File: src/rtl/memory_arbiter_pkg.sv
// ---------------------------------------------------------------------------
// memory_arbiter_pkg
// Shared types for the cache/RAM arbiter: data word type, RAM controller
// status encoding, arbiter state encoding, default widths and the grant
// selection helper used in every arbitration cycle.
// ---------------------------------------------------------------------------
package memory_arbiter_pkg;

  localparam int DEF_ADDR_W     = 32;
  localparam int DEF_WORD_W     = 32;
  localparam int DEF_STARVE_MAX = 4;

  typedef logic [DEF_WORD_W-1:0] word_t;

  typedef enum logic [1:0] {
    FREE   = 2'd0,
    BUSY   = 2'd1,
    ACCESS = 2'd2,
    ERROR  = 2'd3
  } ramstate_t;

  typedef enum logic [1:0] {
    IDLE = 2'd0,
    IGNT = 2'd1,
    DGNT = 2'd2
  } arb_state_t;

  // dcache wins a tie unless the icache has been starved long enough.
  function automatic arb_state_t arb_pick(input logic ireq, input logic dreq,
                                          input logic starved);
    arb_state_t pick;
    if (ireq && dreq) begin
      pick = starved ? IGNT : DGNT;
    end else if (ireq) begin
      pick = IGNT;
    end else if (dreq) begin
      pick = DGNT;
    end else begin
      pick = IDLE;
    end
    return pick;
  endfunction

endpackage

File: src/rtl/memory_arbiter_if.sv
// ---------------------------------------------------------------------------
// memory_arbiter_if
// Bundles the icache, dcache and RAM-controller signals seen by the arbiter.
//   icache : iREN, iaddr (to arbiter); iload, iwait (from arbiter)
//   dcache : dREN, dWEN, daddr, dstore (to arbiter); dload, dwait (from arbiter)
//   RAM    : ramREN, ramWEN, ramaddr, ramstore (from arbiter);
//            ramload, ramstate (to arbiter)
// Modport slave is the arbiter's view; master is the environment's view.
// ---------------------------------------------------------------------------
interface memory_arbiter_if #(
  parameter int ADDR_W = memory_arbiter_pkg::DEF_ADDR_W,
  parameter int WORD_W = memory_arbiter_pkg::DEF_WORD_W
);
  import memory_arbiter_pkg::*;

  logic              iREN;
  logic [ADDR_W-1:0] iaddr;
  logic [WORD_W-1:0] iload;
  logic              iwait;

  logic              dREN;
  logic              dWEN;
  logic [ADDR_W-1:0] daddr;
  logic [WORD_W-1:0] dstore;
  logic [WORD_W-1:0] dload;
  logic              dwait;

  logic              ramREN;
  logic              ramWEN;
  logic [ADDR_W-1:0] ramaddr;
  logic [WORD_W-1:0] ramstore;
  logic [WORD_W-1:0] ramload;
  ramstate_t         ramstate;

  modport slave (
    input  iREN, iaddr, dREN, dWEN, daddr, dstore, ramload, ramstate,
    output iload, iwait, dload, dwait, ramREN, ramWEN, ramaddr, ramstore
  );

  modport master (
    output iREN, iaddr, dREN, dWEN, daddr, dstore, ramload, ramstate,
    input  iload, iwait, dload, dwait, ramREN, ramWEN, ramaddr, ramstore
  );

endinterface

File: src/rtl/memory_arbiter.sv
// ---------------------------------------------------------------------------
// memory_arbiter
// Shares the single RAM port between the icache fill path and the dcache
// fill/writeback path. The grant is registered (IDLE/IGNT/DGNT); while a
// grant is held the RAM is driven combinationally from the granted cache's
// live request so a dropped request removes the RAM enable immediately.
// dcache has priority; a starvation counter forces an icache grant after
// STARVE_MAX consecutive denied icache-request cycles.
// Ports:
//   CLK  : system clock, rising edge
//   nRST : asynchronous active-low reset
//   bus  : memory_arbiter_if.slave (icache, dcache and RAM controller signals)
// ---------------------------------------------------------------------------
module memory_arbiter
  import memory_arbiter_pkg::*;
#(
  parameter int STARVE_MAX = DEF_STARVE_MAX
) (
  input  logic               CLK,
  input  logic               nRST,
  memory_arbiter_if.slave    bus
);

  localparam int               CNT_W      = $clog2(STARVE_MAX + 1);
  localparam logic [CNT_W-1:0] STARVE_LIM = CNT_W'(STARVE_MAX);

  arb_state_t       r_state;
  logic [CNT_W-1:0] r_starve_cnt;

  arb_state_t       w_nxtstate;
  logic [CNT_W-1:0] w_starve_nxt;
  logic             w_dreq;
  logic             w_access;
  logic             w_icomplete;
  logic             w_dcomplete;
  logic             w_rearb;

  // Grant state and icache starvation counter.
  always_ff @(posedge CLK or negedge nRST) begin
    if (!nRST) begin
      r_state      <= IDLE;
      r_starve_cnt <= '0;
    end else begin
      r_state      <= w_nxtstate;
      r_starve_cnt <= w_starve_nxt;
    end
  end

  // RAM steering, wait generation and next-grant selection.
  always_comb begin
    w_dreq       = bus.dREN | bus.dWEN;
    w_access     = (bus.ramstate == ACCESS);
    w_icomplete  = (r_state == IGNT) & bus.iREN & w_access;
    w_dcomplete  = (r_state == DGNT) & w_dreq & w_access;

    bus.ramREN   = 1'b0;
    bus.ramWEN   = 1'b0;
    bus.ramaddr  = '0;
    bus.ramstore = '0;
    w_rearb      = 1'b0;

    case (r_state)
      IDLE: begin
        w_rearb = 1'b1;
      end
      IGNT: begin
        bus.ramREN  = bus.iREN;
        bus.ramaddr = bus.iaddr;
        // Completion or a flushed request both free the port this cycle.
        w_rearb     = w_icomplete | ~bus.iREN;
      end
      DGNT: begin
        // A write wins when the dcache asserts both enables.
        bus.ramWEN   = bus.dWEN;
        bus.ramREN   = bus.dREN & ~bus.dWEN;
        bus.ramaddr  = bus.daddr;
        bus.ramstore = bus.dstore;
        w_rearb      = w_dcomplete | ~w_dreq;
      end
      default: begin
        w_rearb = 1'b1;
      end
    endcase

    bus.iwait = bus.iREN & ~w_icomplete;
    bus.dwait = w_dreq & ~w_dcomplete;
    bus.iload = bus.ramload;
    bus.dload = bus.ramload;

    if (w_rearb) begin
      w_nxtstate = arb_pick(bus.iREN, w_dreq, r_starve_cnt == STARVE_LIM);
    end else begin
      w_nxtstate = r_state;
    end

    if (bus.iREN && !w_icomplete) begin
      if (r_starve_cnt == STARVE_LIM) begin
        w_starve_nxt = r_starve_cnt;
      end else begin
        w_starve_nxt = r_starve_cnt + CNT_W'(1);
      end
    end else begin
      w_starve_nxt = '0;
    end
  end

endmodule

File: src/flat_wrapper.sv
// flat-port wrapper written by rule: the top's interface ports become plain ports
module memory_arbiter_flat import memory_arbiter_pkg::*;
#(
  parameter int STARVE_MAX = DEF_STARVE_MAX
)
  (CLK, nRST, bus_iREN, bus_iaddr, bus_dREN, bus_dWEN, bus_daddr, bus_dstore, bus_ramload, bus_ramstate, bus_iload, bus_iwait, bus_dload, bus_dwait, bus_ramREN, bus_ramWEN, bus_ramaddr, bus_ramstore);
  memory_arbiter_if bus_i ();
  input  logic CLK;
  input  logic nRST;
  input wire logic [$bits(bus_i.iREN)-1:0] bus_iREN;
  input wire logic [$bits(bus_i.iaddr)-1:0] bus_iaddr;
  input wire logic [$bits(bus_i.dREN)-1:0] bus_dREN;
  input wire logic [$bits(bus_i.dWEN)-1:0] bus_dWEN;
  input wire logic [$bits(bus_i.daddr)-1:0] bus_daddr;
  input wire logic [$bits(bus_i.dstore)-1:0] bus_dstore;
  input wire logic [$bits(bus_i.ramload)-1:0] bus_ramload;
  input wire logic [$bits(bus_i.ramstate)-1:0] bus_ramstate;
  output wire logic [$bits(bus_i.iload)-1:0] bus_iload;
  output wire logic [$bits(bus_i.iwait)-1:0] bus_iwait;
  output wire logic [$bits(bus_i.dload)-1:0] bus_dload;
  output wire logic [$bits(bus_i.dwait)-1:0] bus_dwait;
  output wire logic [$bits(bus_i.ramREN)-1:0] bus_ramREN;
  output wire logic [$bits(bus_i.ramWEN)-1:0] bus_ramWEN;
  output wire logic [$bits(bus_i.ramaddr)-1:0] bus_ramaddr;
  output wire logic [$bits(bus_i.ramstore)-1:0] bus_ramstore;
  assign bus_i.iREN = bus_iREN;
  assign bus_i.iaddr = bus_iaddr;
  assign bus_i.dREN = bus_dREN;
  assign bus_i.dWEN = bus_dWEN;
  assign bus_i.daddr = bus_daddr;
  assign bus_i.dstore = bus_dstore;
  assign bus_i.ramload = bus_ramload;
  assign bus_i.ramstate = bus_ramstate;
  assign bus_iload = bus_i.iload;
  assign bus_iwait = bus_i.iwait;
  assign bus_dload = bus_i.dload;
  assign bus_dwait = bus_i.dwait;
  assign bus_ramREN = bus_i.ramREN;
  assign bus_ramWEN = bus_i.ramWEN;
  assign bus_ramaddr = bus_i.ramaddr;
  assign bus_ramstore = bus_i.ramstore;
  memory_arbiter #(.STARVE_MAX(STARVE_MAX)) u_core (.CLK(CLK), .nRST(nRST), .bus(bus_i));
endmodule
File: config.mk
export PLATFORM = ihp-sg13g2
export DESIGN_NAME = memory_arbiter_flat
export DESIGN_NICKNAME = d
export VERILOG_FILES = /design/src/rtl/memory_arbiter_pkg.sv /design/src/rtl/memory_arbiter_if.sv /design/src/rtl/memory_arbiter.sv /design/src/flat_wrapper.sv
export SDC_FILE = /design/constraint.sdc
export NUM_CORES = 1
export LEC_CHECK = 0
export BUFFER_PORTS_ARGS = -buffer_cell sg13g2_buf_1
export CORE_MARGIN = 25
export CORE_UTILIZATION = 27
export DETAILED_ROUTE_END_ITERATION = 6
export HOLD_SLACK_MARGIN = 0.15
export PLACE_DENSITY_LB_ADDON = 0.08
export SKIP_LAST_GASP = 1
export SYNTH_ARGS = -nofsm -noshare
export SYNTH_HDL_FRONTEND = slang
export SYNTH_SLANG_ARGS = --single-unit
File: constraint.sdc
create_clock -name CLK -period 0.8 [get_ports CLK]
set_input_delay 0.12 -clock CLK [delete_from_list [all_inputs] [get_ports CLK]]
set_output_delay 0.12 -clock CLK [all_outputs]
set_load 0.005 [all_outputs]
==> results of run 1 <==
==> worst min path at each step <==
stage	startpoint	slack, ns	endpoint	depth (start not counted)
2_1_floorplan	bus_iREN	0.20	u_core.r_state[0]	2
3_3_place_gp	bus_ramload[1]	0.24	bus_iload[1]	0
3_5_place_dp	bus_ramload[1]	0.24	bus_iload[1]	0
4_1_cts	bus_iREN	0.22	u_core.r_state[0]	4
5_1_grt	bus_ramload[19]	0.24	bus_iload[19]	0
6_report	bus_iREN	0.23	u_core.r_state[0]	4
==> cell usage after synthesis, drive strengths merged (2+ instances only) <==
master and instances:
a21oi 2, a22oi 33, and2 33, and3 2
buf 75, dfrbpq 5, inv 38, nor2 5
nor2b 3, o21ai 2, xnor2 2
==> state kept, by name, indices dropped and copies added (netlist names) <==
register and cells:
u_core.r_state 2, u_core.r_starve_cnt 3
==> critical path: stages (launching register included) <==
cell	delay, ns
dfrbpq_2	0.19
nor2b_2	0.16
buf_8	0.12
buf_2	0.08
a22oi_1	0.07
inv_1	0.05
buf_2	0.08
==> cell type report <==
type,count,area share (%)
Clock inverter,1,0.1560
Multi-Input combinational cell,88,25.79
Inverter,38,6.292
Sequential cell,5,7.124
Timing Repair Buffer,209,59.39
Clock buffer,3,1.248
==> placed cells by master, fill, tap and decap left out <==
master / synthesis / final
nand2b_1: 1 / 1
nor4_2: 1 / 1
nor3_1: 1 / 1
inv_4: 1 / 2
dfrbpq_1: 5 / 3
buf_8: 3 / 12
nor2_2: 1 / 1
nor2b_2: 0 / 1
buf_4: 4 / 3
a22oi_1: 33 / 33
buf_16: 0 / 6
buf_1: 67 / 119
dfrbpq_2: 0 / 2
o21ai_1: 2 / 2
nand2_1: 1 / 1
a21o_1: 1 / 1
nor2_1: 4 / 4
inv_1: 36 / 36
inv_2: 1 / 1
a221oi_1: 1 / 1
buf_2: 1 / 72
xnor2_1: 2 / 2
a21oi_2: 0 / 1
a21oi_1: 2 / 1
and2_1: 33 / 33
nor2b_1: 3 / 2
and3_1: 2 / 2
==> cell families after synthesis <==
kind of cell,count (synthesis),share of synthesized area (%)
AO/OA/AOI/OAI,39,21.37
XOR/XNOR,2,1.472
buffers and inverters,113,42.49
flip-flops,5,12.42
AND/OR/NAND/NOR,47,22.26
==> timing repair <==
item                                    CTS  global route
gates resized for setup                  90             9
hold endpoints to repair                  0             0
endpoints found under the setup margin   71            73
setup buffers                            10             1
pin swaps                                50            15
==> where the power goes <==
part | switching (mW) | total [mW] | internal (mW)
Clock | 0.0727 | 0.213 | 0.140
Sequential | 0.00821 | 0.368 | 0.360
Combinational | 0.319 | 0.795 | 0.476
==> metal layers <==
| metal | vias up | wire (um) |
|---|---|---|
| Metal5 | - | 0 |
| Metal4 | 0 | 96 |
| Metal3 | 44 | 5584 |
| Metal2 | 755 | 4341 |
| Metal1 | 866 | - |
==> stage by stage <==
stage                     TNS [ns]  area (um2)  setup slack, ns
after detailed placement    -5.264        2996          -0.1312
after global routing        -16.31        3489          -0.2727
final                       -12.31        3489          -0.2282
after global placement      -4.097        2996         -0.09677
after floorplan                  0        1974          0.04585
after CTS                   -12.64        3469          -0.2053
==> results.json, run 1 <==
{
  "cts.sinks": 5,
  "report.final.slew_viol_count": 0,
  "worstMarginPinSlew_ns": 0.1950,
  "fin_crit_sh_pct": 128.5,
  "groute.layer.metal3.usage_pct": 13.16,
  "crit-reg2reg-capture": "u_core.r_starve_cnt[2]",
  "cp.arrival_ns": 0.91,
  "holdBufCountCts": 0,
  "hold_violations": 0,
  "skew_pair_late_insertion_delay_ns": 0.16,
  "dieArea_um2": 18360,
  "setup_repair_after_global_routing_missed_its_margin": "true",
  "place_congestion": 0.6542,
  "netlist_top_cells_area": "buf_1, a22oi_1, and2_1",
  "ctsHtreeMaxLevel": 1,
  "area_delta_synth_final_pct": 76.75,
  "well_tap_count": 0,
  "dr.pass1.iters": 4,
  "cp_data_required_time_ns": 0.68,
  "setup_viol": 72,
  "avg_vias_per_cell": 4.840,
  "number_of_antenna_violations_at_the_first_check_in_global_routing": 0,
  "fanout_violations": 0,
  "power.ir.vdd_worst_mv": 2.487,
  "drtAntennaViolNets": 0,
  "initialDrtViolationCount": 82,
  "fin_crit_ns": 1.028,
  "critical_path.startpoint_type": "register",
  "die_w_um": 135.5,
  "hold-worst-slack_ns": 0.2318,
  "netlist-cell-type-count": 23,
  "synth_area_leader_cell": "buf_1",
  "vias_in_the_first_global_route": 1850,
  "globalRoute.totalOverflow": 0,
  "cts_tree": "built",
  "cp_max_fo": 7,
  "max_clock_freq_mhz": 972.6,
  "use_metal2_pct": 14.61,
  "total_power_mw": 1.376,
  "clk_pin_slew_ns": 0.03,
  "outcome": "finished, violations left",
  "crit_path_to": "bus_ramaddr[21]",
  "hp-class": "in2reg",
  "drcViolationCount": 0,
  "root_buffer": "buf_4",
  "num_antenna_cells": 0,
  "syn_nets": 341,
  "cts_made_buffers": 3,
  "place_hpwl_um": 8681,
  "finish.net_count": 480,
  "critPathCaptureType": "primary output",
  "max_slew_margin_pct": 92.22,
  "dr_total_vias": 1665,
  "syn_area_um2": 1974,
  "portBuffers": 170,
  "metal4_usage_pct": 0.3839,
  "proportion_of_layout_cells_with_a_drive_suffix_above_1_pct": 29.65,
  "violations": "negative setup slack",
  "grt-busiest-layer": "Metal2",
  "fill_cells": 446,
  "reg2reg_depth": 6,
  "route.detailed.wl_per_inst_um": 29.13,
  "synth_largest_type_area_fraction_pct": 24.65,
  "fin_skew_ns": 0.002127,
  "final_critical_path_setup_slack_ns": -0.2282,
  "grt_use_total_pct": 7.015,
  "synthesis.instances": 206,
  "boundaryPins": 267,
  "max_cap_viol_count": 0,
  "synth_flop_cell": "dfrbpq_1",
  "crit_path_start": "u_core.r_state[0]",
  "postRouteWirelength_um": 10020,
  "pwr_density_cell_nw_per_um2": 394.3,
  "r2r_slack_ns": -0.06,
  "row_count": 22,
  "grt_pass1_wl_um": 13900,
  "sequential_cell_area_fraction_in_the_yosys_report_pct": 12.42,
  "post-place-cells": 336,
  "floorplan.initialDensity_pct": 27.94,
  "clock_path_buffers": 2,
  "core_um2": 7065,
  "syn-mean-instance-area_um2": 9.583,
  "post_synthesis_register_bit_count": 5,
  "synth-warning-count": 1,
  "multi_input_comb_area_um2": 899.9,
  "timing.setup.critical_path_class": "reg2out",
  "layoutNonFillerInstCount": 344,
  "p_leak_nw": 252.9,
  "die-height_um": 135.5,
  "worst_r2r_startpoint": "u_core.r_state[0]",
  "grt_start_max_net_pins": 9,
  "sequential_cell_area_um2": 248.6,
  "post-route-util_pct": 49.38
}
No activity file was read; power rests on OpenSTA's default activity.
==> inputs of run 2 (changes only) <==
--- a/config.mk
+++ b/config.mk
@@ -5,10 +5,10 @@
 export SDC_FILE = /design/constraint.sdc
 export NUM_CORES = 1
 export LEC_CHECK = 0
-export BUFFER_PORTS_ARGS = -buffer_cell sg13g2_buf_1
-export CORE_MARGIN = 25
-export CORE_UTILIZATION = 27
+export CORE_AREA = 25 25 88 91
 export DETAILED_ROUTE_END_ITERATION = 6
+export DIE_AREA = 0 0 113 116
+export DONT_BUFFER_PORTS = 1
 export HOLD_SLACK_MARGIN = 0.15
 export PLACE_DENSITY_LB_ADDON = 0.08
 export SKIP_LAST_GASP = 1
==> results.json, run 2 (synthesized netlist as in run 1, its figures left out) <==
{
  "switching_part_of_the_total_pct": 30.06,
  "num_antenna_cells": 0,
  "crit_slowest_cell": "dfrbpq_1",
  "grt_start_max_net_pins": 9,
  "layout_top_registers": "u_core.r_starve_cnt: 3 flops, u_core.r_state: 2 flops",
  "place_congestion": 0.6868,
  "timing.setup.critical_path_class": "reg2out",
  "ctsHtreeMaxLevel": 1,
  "p_leak_nw": 138.9,
  "internal_pwr_total_mw": 0.7010,
  "max_cap_viol_count": 0,
  "finish.net_count": 313,
  "fin_crit_sh_pct": 132.3,
  "postRouteWirelength_um": 8373,
  "proportion_of_layout_cells_with_a_drive_suffix_above_1_pct": 19.77,
  "fanout_violations": 0,
  "clock_path_buffers": 2,
  "switchingPower_mw": 0.3014,
  "power.share.sequential_pct": 36.6,
  "initialDrtViolationCount": 48,
  "drtAntennaViolNets": 0,
  "hp-class": "in2reg",
  "violations": "negative setup slack",
  "vias_in_the_first_global_route": 1176,
  "core_um2": 4010,
  "report.final.slew_viol_count": 0,
  "postPlaceCellArea_um2": 1724,
  "post-place-cells": 152,
  "critPathCaptureType": "primary output",
  "dieArea_um2": 13110,
  "timing.critical_path.cells": "inv_2 -> nor2_2 -> buf_8 -> buf_16 -> buf_16 -> buf_16 -> buf_16 -> a22oi_1 -> inv_1",
  "row_count": 17,
  "skew_pair_late_insertion_delay_ns": 0.14,
  "timing.critical_path.slowest_cell_delay_ns": 0.19,
  "pwr_density_cell_nw_per_um2": 471.1,
  "cp.arrival_ns": 0.94,
  "layout_common_cells": "inv_1, a22oi_1, and2_1",
  "max_slew_margin_pct": 91.78,
  "avg_vias_per_cell": 6.616,
  "boundaryPins": 267,
  "fin_tns_setup_ns": -13.63,
  "cp_max_fo": 8,
  "area_delta_synth_final_pct": 7.812,
  "dr_total_vias": 1171,
  "total_power_mw": 1.003,
  "globalRoute.totalOverflow": 0,
  "well_tap_count": 0,
  "clk_pin_slew_ns": 0.04,
  "largest_register_ff_count": 3,
  "placement.setup.worst_slack_ns": -0.2484,
  "fill_cells": 229,
  "setup_viol": 71,
  "r2r_slack_ns": -0.09,
  "die_w_um": 113,
  "cts_made_buffers": 3,
  "hold_violations": 0,
  "floorplan.initialDensity_pct": 49.23,
  "hold-worst-slack_ns": 0.1732,
  "drcViolationCount": 0,
  "cts.sinks": 5,
  "p_comb_share_pct": 49.5,
  "layoutNonFillerInstCount": 177,
  "route.detailed.wl_per_inst_um": 47.31,
  "final_critical_path_setup_slack_ns": -0.2587,
  "post-route-util_pct": 53.08,
  "crit_family": "buffers and inverters",
  "grt_use_total_pct": 8.055,
  "dr.pass1.iters": 4,
  "cts_tree": "built",
  "path_common_cell": "buf_16",
  "clock_power_share_pct": 13.8,
  "root_buffer": "buf_2",
  "cp_num_buf_inv": 7,
  "power.ir.vdd_worst_mv": 2.389,
  "place_hpwl_um": 7413,
  "worstMarginPinSlew_ns": 0.2060,
  "max_clock_freq_mhz": 944.5,
  "outcome": "finished, violations left",
  "max_flop_register": "u_core.r_starve_cnt",
  "setup_repair_after_global_routing_missed_its_margin": "true",
  "grt_pass1_wl_um": 11100,
  "cp_data_required_time_ns": 0.68,
  "final_common_cell": "inv_1",
  "number_of_antenna_violations_at_the_first_check_in_global_routing": 0,
  "fin_skew_ns": 0.002895,
  "portBuffers": 0,
  "fin_crit_ns": 1.059,
  "critical_path.startpoint_type": "register",
  "die-height_um": 116,
  "final_design_area_no_fill_um2": 2128
}
run 2: changes by cell type in the layout (fill, tap and decap cells not counted), sizes merged:
cell | previous run | this run
buf | 212 | 43
dlygate4sd3 | 0 | 2
run 2: final cells by class:
| class | count | area (um2) | share of cell area [%] |
|---|---|---|---|
| inverter | 38 | 215.9 | 10.14 |
| clock buffer | 3 | 27.22 | 1.279 |
| sequential | 5 | 246.8 | 11.59 |
| clock inverter | 1 | 5.443 | 0.2558 |
| timing repair buffer | 42 | 729.4 | 34.27 |
| multi-input combinational | 88 | 903.6 | 42.46 |
run 2: final timing paths:
kind | startpoint | endpoint | depth (start not counted)
setup / recovery | u_core.r_state[1] | bus_ramaddr[8] | 9
hold / removal | bus_dREN | u_core.r_state[0] | 3
setup reg to reg | u_core.r_state[0] | u_core.r_starve_cnt[2] | 6
hold reg to reg | u_core.r_starve_cnt[1] | u_core.r_starve_cnt[1] | 2
max in group asynchronous | nRST | u_core.r_starve_cnt[0] | 1
min in group asynchronous | nRST | u_core.r_starve_cnt[1] | 1
run 2: what timing repair did:
item | in CTS | in global routing
endpoints found under the setup margin | 68 | 73
resized for setup | 17 | 18
setup buffers | 19 | 8
hold endpoints to repair | 6 | 0
cloned | 0 | 0
pin swaps | 35 | 9
hold buffers | 2 | 0
run 2: worst register-to-register path, stage by stage, from the launching register on:
cell and delay (ns):
dfrbpq_1 0.19, buf_2 0.08, nor2b_2 0.12, buf_4 0.13, a21o_1 0.14, buf_1 0.09
nor2_1 0.03
run 2: power groups by stage:
stage	Clock (mW)	Sequential, mW	Combinational, mW
5_1_grt	0.156	0.368	0.542
3_3_place_gp	0	0.369	0.401
3_5_place_dp	0	0.369	0.404
4_1_cts	0.141	0.366	0.465
6_report	0.139	0.367	0.496
2_1_floorplan	0	0.370	0.331
run 2: per-layer routing:
metal / vias up / routed length (um) / track usage (%)
Metal1: 535 / - / -
Metal2: 596 / 3650 / 17.09
Metal3: 40 / 4595 / 14.78
Metal4: 0 / 128 / 0.5274
Metal5: - / 0 / 0
==> inputs of run 3 (changes only) <==
--- a/config.mk
+++ b/config.mk
@@ -5,9 +5,11 @@
 export SDC_FILE = /design/constraint.sdc
 export NUM_CORES = 1
 export LEC_CHECK = 0
-export CORE_AREA = 25 25 88 91
+export CELL_PAD_IN_SITES_DETAIL_PLACEMENT = 0
+export CELL_PAD_IN_SITES_GLOBAL_PLACEMENT = 1
+export CORE_MARGIN = 25
+export CORE_UTILIZATION = 35
 export DETAILED_ROUTE_END_ITERATION = 6
-export DIE_AREA = 0 0 113 116
 export DONT_BUFFER_PORTS = 1
 export HOLD_SLACK_MARGIN = 0.15
 export PLACE_DENSITY_LB_ADDON = 0.08
==> results.json, run 3 (synthesized netlist as in run 1, its figures left out) <==
{
  "setup_viol": 71,
  "cts_tree": "built",
  "route.detailed.wl_per_inst_um": 48.28,
  "post-route-util_pct": 42.38,
  "cp.arrival_ns": 0.92,
  "ctsHtreeMaxLevel": 1,
  "core_um2": 5343,
  "fin_crit_sh_pct": 129.4,
  "worstMarginPinSlew_ns": 0.2018,
  "cp_max_fo": 7,
  "layout_top_registers": "u_core.r_starve_cnt: 3 flops, u_core.r_state: 2 flops",
  "vias_in_the_first_global_route": 1215,
  "cts_made_buffers": 3,
  "layoutNonFillerInstCount": 174,
  "dieArea_um2": 15650,
  "fin_skew_ns": 0.001680,
  "violations": "negative setup slack",
  "grt_start_max_net_pins": 9,
  "timing.critical_path.cells": "inv_2 -> nor2_2 -> buf_8 -> buf_16 -> buf_1 -> buf_8 -> and2_1",
  "report.final.slew_viol_count": 0,
  "place_hpwl_um": 7642,
  "clock_path_buffers": 2,
  "cp_data_required_time_ns": 0.68,
  "well_tap_count": 0,
  "die-height_um": 125.1,
  "power.ir.vdd_worst_mv": 2.868,
  "avg_vias_per_cell": 6.391,
  "pwr_density_cell_nw_per_um2": 505.2,
  "max_cap_viol_count": 0,
  "fin_crit_ns": 1.035,
  "largest_register_ff_count": 3,
  "cp_num_buf_inv": 5,
  "drcViolationCount": 0,
  "fanout_violations": 0,
  "row_count": 19,
  "max_flop_register": "u_core.r_starve_cnt",
  "hold_violations": 0,
  "p_leak_nw": 216.1,
  "drtAntennaViolNets": 0,
  "switching_part_of_the_total_pct": 27.85,
  "power.share.sequential_pct": 31.9,
  "clock_power_share_pct": 18.3,
  "timing.critical_path.slowest_cell_delay_ns": 0.19,
  "setup_repair_after_global_routing_missed_its_margin": "true",
  "initialDrtViolationCount": 23,
  "finish.net_count": 310,
  "path_common_cell": "buf_8",
  "placement.setup.worst_slack_ns": -0.1431,
  "place_congestion": 0.6642,
  "portBuffers": 0,
  "post-place-cells": 152,
  "timing.setup.critical_path_class": "reg2out",
  "crit_slowest_cell": "dfrbpq_1",
  "max_slew_margin_pct": 91.95,
  "crit_family": "buffers and inverters",
  "floorplan.initialDensity_pct": 36.94,
  "p_comb_share_pct": 49.8,
  "die_w_um": 125.1,
  "postRouteWirelength_um": 8400,
  "final_common_cell": "inv_1",
  "cts.sinks": 5,
  "dr.pass1.iters": 4,
  "final_critical_path_setup_slack_ns": -0.2352,
  "final_design_area_no_fill_um2": 2264,
  "switchingPower_mw": 0.3186,
  "num_antenna_cells": 0,
  "fin_tns_setup_ns": -11.25,
  "max_clock_freq_mhz": 966.0,
  "globalRoute.totalOverflow": 0,
  "layout_common_cells": "inv_1, a22oi_1, and2_1",
  "root_buffer": "buf_4",
  "internal_pwr_total_mw": 0.8252,
  "boundaryPins": 267,
  "dr_total_vias": 1112,
  "area_delta_synth_final_pct": 14.71,
  "critical_path.startpoint_type": "register",
  "total_power_mw": 1.144,
  "proportion_of_layout_cells_with_a_drive_suffix_above_1_pct": 20.69,
  "skew_pair_late_insertion_delay_ns": 0.16,
  "critPathCaptureType": "primary output",
  "grt_pass1_wl_um": 11560,
  "number_of_antenna_violations_at_the_first_check_in_global_routing": 0,
  "outcome": "finished, violations left",
  "postPlaceCellArea_um2": 1706,
  "hold-worst-slack_ns": 0.1607,
  "grt_use_total_pct": 7.002,
  "hp-class": "in2reg",
  "clk_pin_slew_ns": 0.03
}
## run 3: path summary, 6_finish.rpt
| kind | from | endpoint | slack (ns) | cells past startpoint |
|---|---|---|---|---|
| max | u_core.r_state[1] | bus_ramstore[13] | -0.24 | 7 |
| min reg2reg | u_core.r_starve_cnt[0] | u_core.r_starve_cnt[0] | 0.37 | 2 |
| min in group asynchronous | nRST | u_core.r_state[0] | 0.55 | 1 |
| max reg2reg | u_core.r_state[0] | u_core.r_starve_cnt[0] | -0.05 | 6 |
| max in group asynchronous | nRST | u_core.r_starve_cnt[1] | 0.22 | 1 |
| min | bus_dREN | u_core.r_state[0] | 0.16 | 3 |
## run 3: cell type report
type | count | area (um2)
timing repair buffer | 39 | 832.8
clock buffer | 3 | 43.55
sequential | 5 | 246.8
inverter | 38 | 219.5
multi-input combinational | 88 | 916.3
fill | 330 | 3079
clock inverter | 1 | 5.443
## run 3: worst reg2reg max path, stage delays in order (launching register included)
cell	delay, ns
dfrbpq_2	0.19
buf_1	0.06
nor2b_2	0.08
buf_8	0.08
a21o_1	0.14
buf_8	0.09
nor3_2	0.07
## run 3: power groups by stage
stage | clock network, mW | logic, mW | registers, mW
4_1_cts | 0.211 | 0.537 | 0.365
6_report | 0.209 | 0.570 | 0.365
3_3_place_gp | 0 | 0.389 | 0.367
3_5_place_dp | 0 | 0.386 | 0.367
2_1_floorplan | 0 | 0.331 | 0.370
5_1_grt | 0.225 | 0.622 | 0.367
## run 3: what timing repair did
action | in CTS | in global routing
endpoints found under the setup margin | 69 | 73
resized for setup | 28 | 9
pin swaps | 37 | 20
hold buffers | 2 | 0
setup buffers | 18 | 8
hold endpoints to repair | 6 | 0
## run 3: routing by layer
layer	GRT usage [%]	up-vias	share of wire (%)	wire length, um
Metal1	-	526	-	-
Metal2	14.52	563	43	3644
Metal3	13.26	23	56	4696
Metal4	0.3253	0	0.70	59
Metal5	0	-	0	0
